<file path="src/rtl/clause_cell.sv">
// Clause cell: stores one literal per variable slot, evaluates the clause against
// the attached var cells and emits unit implications or conflict marks.
module clause_cell #(
  parameter int NUM_VARS = 8
) (
  input  logic                  clk,
  input  logic                  rst,
  input  logic [3*NUM_VARS-1:0] var_value_i,
  output logic [3*NUM_VARS-1:0] var_value_o,
  input  logic                  apply_load_i,
  input  logic                  apply_update_i,
  input  logic                  apply_analyze_i,
  input  logic                  learnt_slot_i,
  input  logic                  apply_backtrack_i,
  output logic                  clause_sat_o,
  output logic                  clause_conflict_o,
  output logic                  imply_o
);

  localparam int CW = $clog2(NUM_VARS + 1);

  typedef enum logic [1:0] {EMPTY, ACTIVE, IMPLY, CONFLICT} state_t;

  state_t                  state;
  logic [2*NUM_VARS-1:0]   lits;
  logic [2*NUM_VARS-1:0]   val_q;
  logic                    cap_q;

  logic [2*NUM_VARS-1:0]   in_vals;
  logic                    in_any;
  logic                    lits_any;
  logic                    sat_any;
  logic [CW-1:0]           nfalse;
  logic [CW-1:0]           nunas;
  logic [CW-1:0]           npres;
  logic [3*NUM_VARS-1:0]   unit_out;
  logic [3*NUM_VARS-1:0]   conf_out;
  logic [3*NUM_VARS-1:0]   upd_out;
  logic                    is_unit;
  logic                    is_conf;
  logic                    unused_implied;

  // A literal is present only for 01/10, so xor of its two bits is the present flag;
  // value 11 (conflict) falls into the false bucket.
  always_comb begin
    in_vals        = '0;
    in_any         = 1'b0;
    lits_any       = 1'b0;
    sat_any        = 1'b0;
    nfalse         = '0;
    nunas          = '0;
    npres          = '0;
    unit_out       = '0;
    conf_out       = '0;
    upd_out        = '0;
    unused_implied = 1'b0;
    for (int k = 0; k < NUM_VARS; k++) begin
      in_vals[2*k +: 2] = var_value_i[3*k+1 +: 2];
      unused_implied    = unused_implied ^ var_value_i[3*k];
      in_any            = in_any | (^var_value_i[3*k+1 +: 2]);
      lits_any          = lits_any | (^lits[2*k +: 2]);
      upd_out[3*k +: 3] = {lits[2*k +: 2], 1'b0};
      if (^lits[2*k +: 2]) begin
        npres             = npres + CW'(1);
        conf_out[3*k +: 3] = 3'b110;
        if (val_q[2*k +: 2] == 2'b00) begin
          nunas              = nunas + CW'(1);
          unit_out[3*k +: 3] = {lits[2*k +: 2], 1'b1};
        end else if (val_q[2*k +: 2] == lits[2*k +: 2]) begin
          sat_any = 1'b1;
        end else begin
          nfalse = nfalse + CW'(1);
        end
      end
    end
    is_unit = !sat_any && (nunas == CW'(1)) && (nfalse == npres - CW'(1));
    is_conf = !sat_any && (npres != '0) && (nfalse == npres);
  end

  always_ff @(posedge clk) begin
    if (rst) begin
      state             <= EMPTY;
      lits              <= '0;
      val_q             <= '0;
      cap_q             <= 1'b0;
      var_value_o       <= '0;
      clause_sat_o      <= 1'b0;
      clause_conflict_o <= 1'b0;
      imply_o           <= 1'b0;
    end else begin
      val_q             <= in_vals;
      var_value_o       <= '0;
      clause_sat_o      <= 1'b0;
      clause_conflict_o <= 1'b0;
      imply_o           <= 1'b0;
      if (apply_load_i) begin
        lits  <= in_vals;
        cap_q <= 1'b0;
        state <= in_any ? ACTIVE : EMPTY;
      end else if (apply_update_i) begin
        var_value_o       <= upd_out;
        clause_conflict_o <= (state == CONFLICT);
      end else if (apply_analyze_i) begin
        clause_conflict_o <= (state == CONFLICT);
        if (learnt_slot_i) begin
          lits  <= in_vals;
          cap_q <= 1'b1;
        end
      end else if (cap_q) begin
        // first cycle after a learnt-clause capture window closes
        cap_q <= 1'b0;
        state <= lits_any ? ACTIVE : EMPTY;
      end else begin
        case (state)
          ACTIVE: begin
            if (sat_any) begin
              clause_sat_o <= 1'b1;
            end else if (is_conf) begin
              state             <= CONFLICT;
              clause_conflict_o <= 1'b1;
              var_value_o       <= conf_out;
            end else if (is_unit) begin
              state       <= IMPLY;
              imply_o     <= 1'b1;
              var_value_o <= unit_out;
            end
          end
          IMPLY: state <= ACTIVE;
          CONFLICT: begin
            if (apply_backtrack_i) begin
              state <= ACTIVE;
            end else begin
              clause_conflict_o <= 1'b1;
              var_value_o       <= conf_out;
            end
          end
          default: ;
        endcase
      end
    end
  end

endmodule

</file>
<file path="config.mk">
export PLATFORM = ihp-sg13g2
export DESIGN_NAME = clause_cell
export DESIGN_NICKNAME = d
export VERILOG_FILES = /design/src/rtl/clause_cell.sv
export SDC_FILE = /design/constraint.sdc
export NUM_CORES = 1
export LEC_CHECK = 0
export BUFFER_PORTS_ARGS = -buffer_cell sg13g2_buf_4
export CORE_UTILIZATION = 45
export DETAILED_ROUTE_END_ITERATION = 6
export SYNTH_ARGS = -nofsm -noshare
export SYNTH_HDL_FRONTEND = slang
export SYNTH_SLANG_ARGS = --single-unit
</file>
<file path="constraint.sdc">
create_clock -name clk -period 3.3 [get_ports clk]
set_input_delay 0.99 -clock clk [delete_from_list [all_inputs] [get_ports clk]]
set_output_delay 0.99 -clock clk [all_outputs]
set_load 0.1 [all_outputs]
</file>
==> results.md <==
* Status: finished, violations left
* Failing checks: fanout limit
* Core Area at approximately 0.018 sq mm
* R2r setup slk at 0.29 ns
* Maximum clock path buffer count at 2
* Wire per inst at 24.6 um
* Reg2Reg Depth at 13
* Max-fanout violation count at 1
* Final Skew at ~0.0047 ns
* Drt first pass iters at 5
* Share of the synthesized area in the top cell type at a little over a third
* CTS root buf: buf_4
* Share of post-route cells with drive strength above 1 at 10.2%
* Hold Path End: lits[9]
* Clock power frac at 28.2%
* Tap cells at 0
* TritonCTS Buffers at 17
* Max_slew headroom at 80.0%
* Hold Startpoint: lits[9]
* Flops & latches, synth at 62
* Post-CTS Setup Bufs at 0
* Average cell area after synthesis at 13.8 sq um
* CTS H-Tree Depth at 4
* Io pins at 58
* Max-cap violations at 0
* Critical path data required time at 3.49 ns
* Global-route wire length before repair at ~28000 um
* Vias in the first global route at 4372
* Clock Pin Slew Worst Setup and Hold Paths at ~0.030 ns
* Initial antenna violation count at 0
* Final setup TNS at 0 ns
* Syn Inst Count at 606
* Max Slew Vio Count at 0
* Combinational power share at 20.2%
* Flop pwr share at about half
* FF-to-FF Start: lits[0]
* Synth warnings at 1
* Row count at 35
* GP Congestion at 0.510
* CTS tree: built
* Final setup fails at 0
* Top cells by area, synth: dfrbpq_1 36%, o21ai_1 7.0%, nand2_1 6.3%
* Die ar. at approximately 0.029 sq mm
* Hold depth at 2
* Vias at 4555
* Initial core utilization at around 46%
* Tmin final at 3.01 ns
* Crit Path Max Fanout at 7
* Hold Buf Count CTS at 0
* Sw frac at ~25%
* Post-synthesis sequential area ratio at 36.4%
* # clock sinks at a little over 60
* Total power density per cell area at 215 mW/mm^2
* Die Width at roughly 170 um
* Area grow syn2layout at 15.7%
* Peak supply drop at 3.79 mV
* Largest net degree at the start of global routing at 17
* Hold violation total from the final report at 0
* HPWL after DPL at 14100 um
* WL final at 17800 um
* Post-DR vias/cell at about 6.3
* RSZ-0062 raised after global routing: no
* Leading area contributor after synthesis: dfrbpq_1
* Iteration-0 DRC Markers at 329
* Post-layout nets at 755
* Net switching power at 509 uW
* Crit path kind: reg -> reg
* Arrival @ worst endpoint at between 3 and 4 ns
* Most used DFF post-synth: dfrbpq_1
* Internal Power at 1.57 mW
* ANT cells at 0
* Die H at 171 um
* Worst-skew pair later-pin latency at roughly 0.33 ns
* Synth cell types at 38
* Grt ovf at 0
* Tot GR Track Use at 8.53%
* Fin crit share at 91.1%
* Worst Setup Start Kind: register
* Final core utilization at around 54%
* Min-delay worst type: reg -> reg
* Leakage dissipation at 563 nW
* Routed Antenna Nets at 0
* Worst setup EP type: register
* Area of the mapped netlist at ~0.0083 sq mm
* Port buffer count at 49
* R2R Path End: var_value_o[23]
* # resized after CTS at 0
* Fmax at around 330 MHz
* Worst-margin pin slew at about 0.5 ns
* # DRC at 0
* Filler cell count at 1060
-- power groups by stage --
stage | logic, mW | clock network, mW | registers (mW)
finish | 0.420 | 0.585 | 1.07
global route | 0.466 | 0.634 | 1.07
CTS | 0.414 | 0.597 | 1.07
detailed placement | 0.413 | 0 | 1.08
global placement | 0.406 | 0 | 1.08
floorplan | 0.325 | 0 | 1.08
-- metal layers --
metal,vias up,global-route usage [%],routed length [um]
Metal4,4,0.295,841
Metal3,169,14.0,8320
Metal1,2312,-,-
Metal2,2070,20.5,8640
Metal5,-,0,16
-- final cells by class --
| cell class | instances | area, sq um | share of cell area, % |
|---|---|---|---|
| inverters | 21 | 114 | 1.18 |
| flip-flops and latches | 62 | 3040 | 31.4 |
| repair buffers | 87 | 987 | 10.2 |
| clock inverters | 2 | 10.9 | 0.113 |
| multi-input cells | 473 | 4670 | 48.3 |
| clock buffers | 17 | 392 | 4.06 |
| tie cells | 62 | 450 | 4.66 |
-- cells in the final DEF, fill, tap and decap left out, types with 10 or more instances in the layout --
| cell type | count |
|---|---|
| a21oi_1 | 57 |
| a22oi_1 | 21 |
| and2_1 | 10 |
| buf_1 | 38 |
| buf_4 | 50 |
| buf_8 | 16 |
| dfrbpq_1 | 62 |
| inv_1 | 23 |
| nand2_1 | 72 |
| nand3_1 | 11 |
| nand3b_1 | 26 |
| nand4_1 | 13 |
| nor2_1 | 41 |
| nor2b_1 | 30 |
| nor3_1 | 18 |
| nor4_1 | 12 |
| o21ai_1 | 64 |
| tiehi | 62 |
| xnor2_1 | 20 |
| xor2_1 | 19 |
-- registers in the layout, indices dropped and copies added, names as in the netlist --
name and count:
cap_q 1, clause_sat_o 1, var_value_o 24, val_q 16
lits 16, clause_conflict_o 1, state 2, imply_o 1
-- synth_stat cells (10+ instances only) --
| master | number |
|---|---|
| nor2_1 | 41 |
| a21oi_1 | 57 |
| inv_1 | 21 |
| buf_1 | 35 |
| o21ai_1 | 64 |
| a22oi_1 | 21 |
| nand3b_1 | 26 |
| nor3_1 | 18 |
| xor2_1 | 19 |
| dfrbpq_1 | 62 |
| and2_1 | 10 |
| nor4_1 | 12 |
| nand2_1 | 72 |
| nand3_1 | 11 |
| xnor2_1 | 20 |
| nor2b_1 | 30 |
| nand4_1 | 13 |
-- worst max-delay path by stage --
stage                         startpoint               to  slack [ns]  cells after the start
after floorplan           apply_update_i   var_value_o[1]        0.98                     10
after detailed placement         lits[0]   var_value_o[4]        0.32                     12
after global routing             lits[0]   var_value_o[5]        0.03                     13
after global placement           lits[2]   var_value_o[5]        0.41                     13
after CTS                        lits[0]   var_value_o[4]        0.30                     12
final                            lits[0]  var_value_o[23]        0.29                     13
-- logic make-up after synthesis --
logic type             synth area share [%]
multiplexers                          0.457
AO/OA/AOI/OAI                          18.0
buffers and inverters                  7.59
XOR/XNOR                               6.78
AND/OR/NAND/NOR                        30.7
other                                0.0870
flip-flops                             36.4
-- worst max-delay path, stage by stage (launching register included) --
cell and delay [ns]:
dfrbpq_1 0.21, xnor2_1 0.23, xnor2_1 0.35, xnor2_1 0.30, nand2_2 0.12, a221oi_1 0.20, a21o_2 0.17, nand3_1 0.13
a21o_1 0.14, o21ai_1 0.32, buf_1 0.19, nor3_2 0.09, o21ai_1 0.24, o21ai_1 0.15
-- per-stage QoR --
| step | power, mW | hold slack, ns | setup WS (ns) | cells | instance area, sq um |
|---|---|---|---|---|---|
| after CTS | 2.08 | 0.331 | 0.304 | 724 | 9660 |
| after detailed placement | 1.49 | 0.322 | 0.323 | 705 | 9260 |
| after global placement | 1.49 | 0.307 | 0.406 | 705 | 9260 |
| after floorplan | 1.40 | 0.301 | 0.978 | 667 | 8790 |
| final | 2.08 | 0.326 | 0.294 | 724 | 9660 |
| after global routing | 2.17 | 0.356 | 0.0350 | 724 | 9660 |
Note: power is estimated with default switching activity, not from simulation.
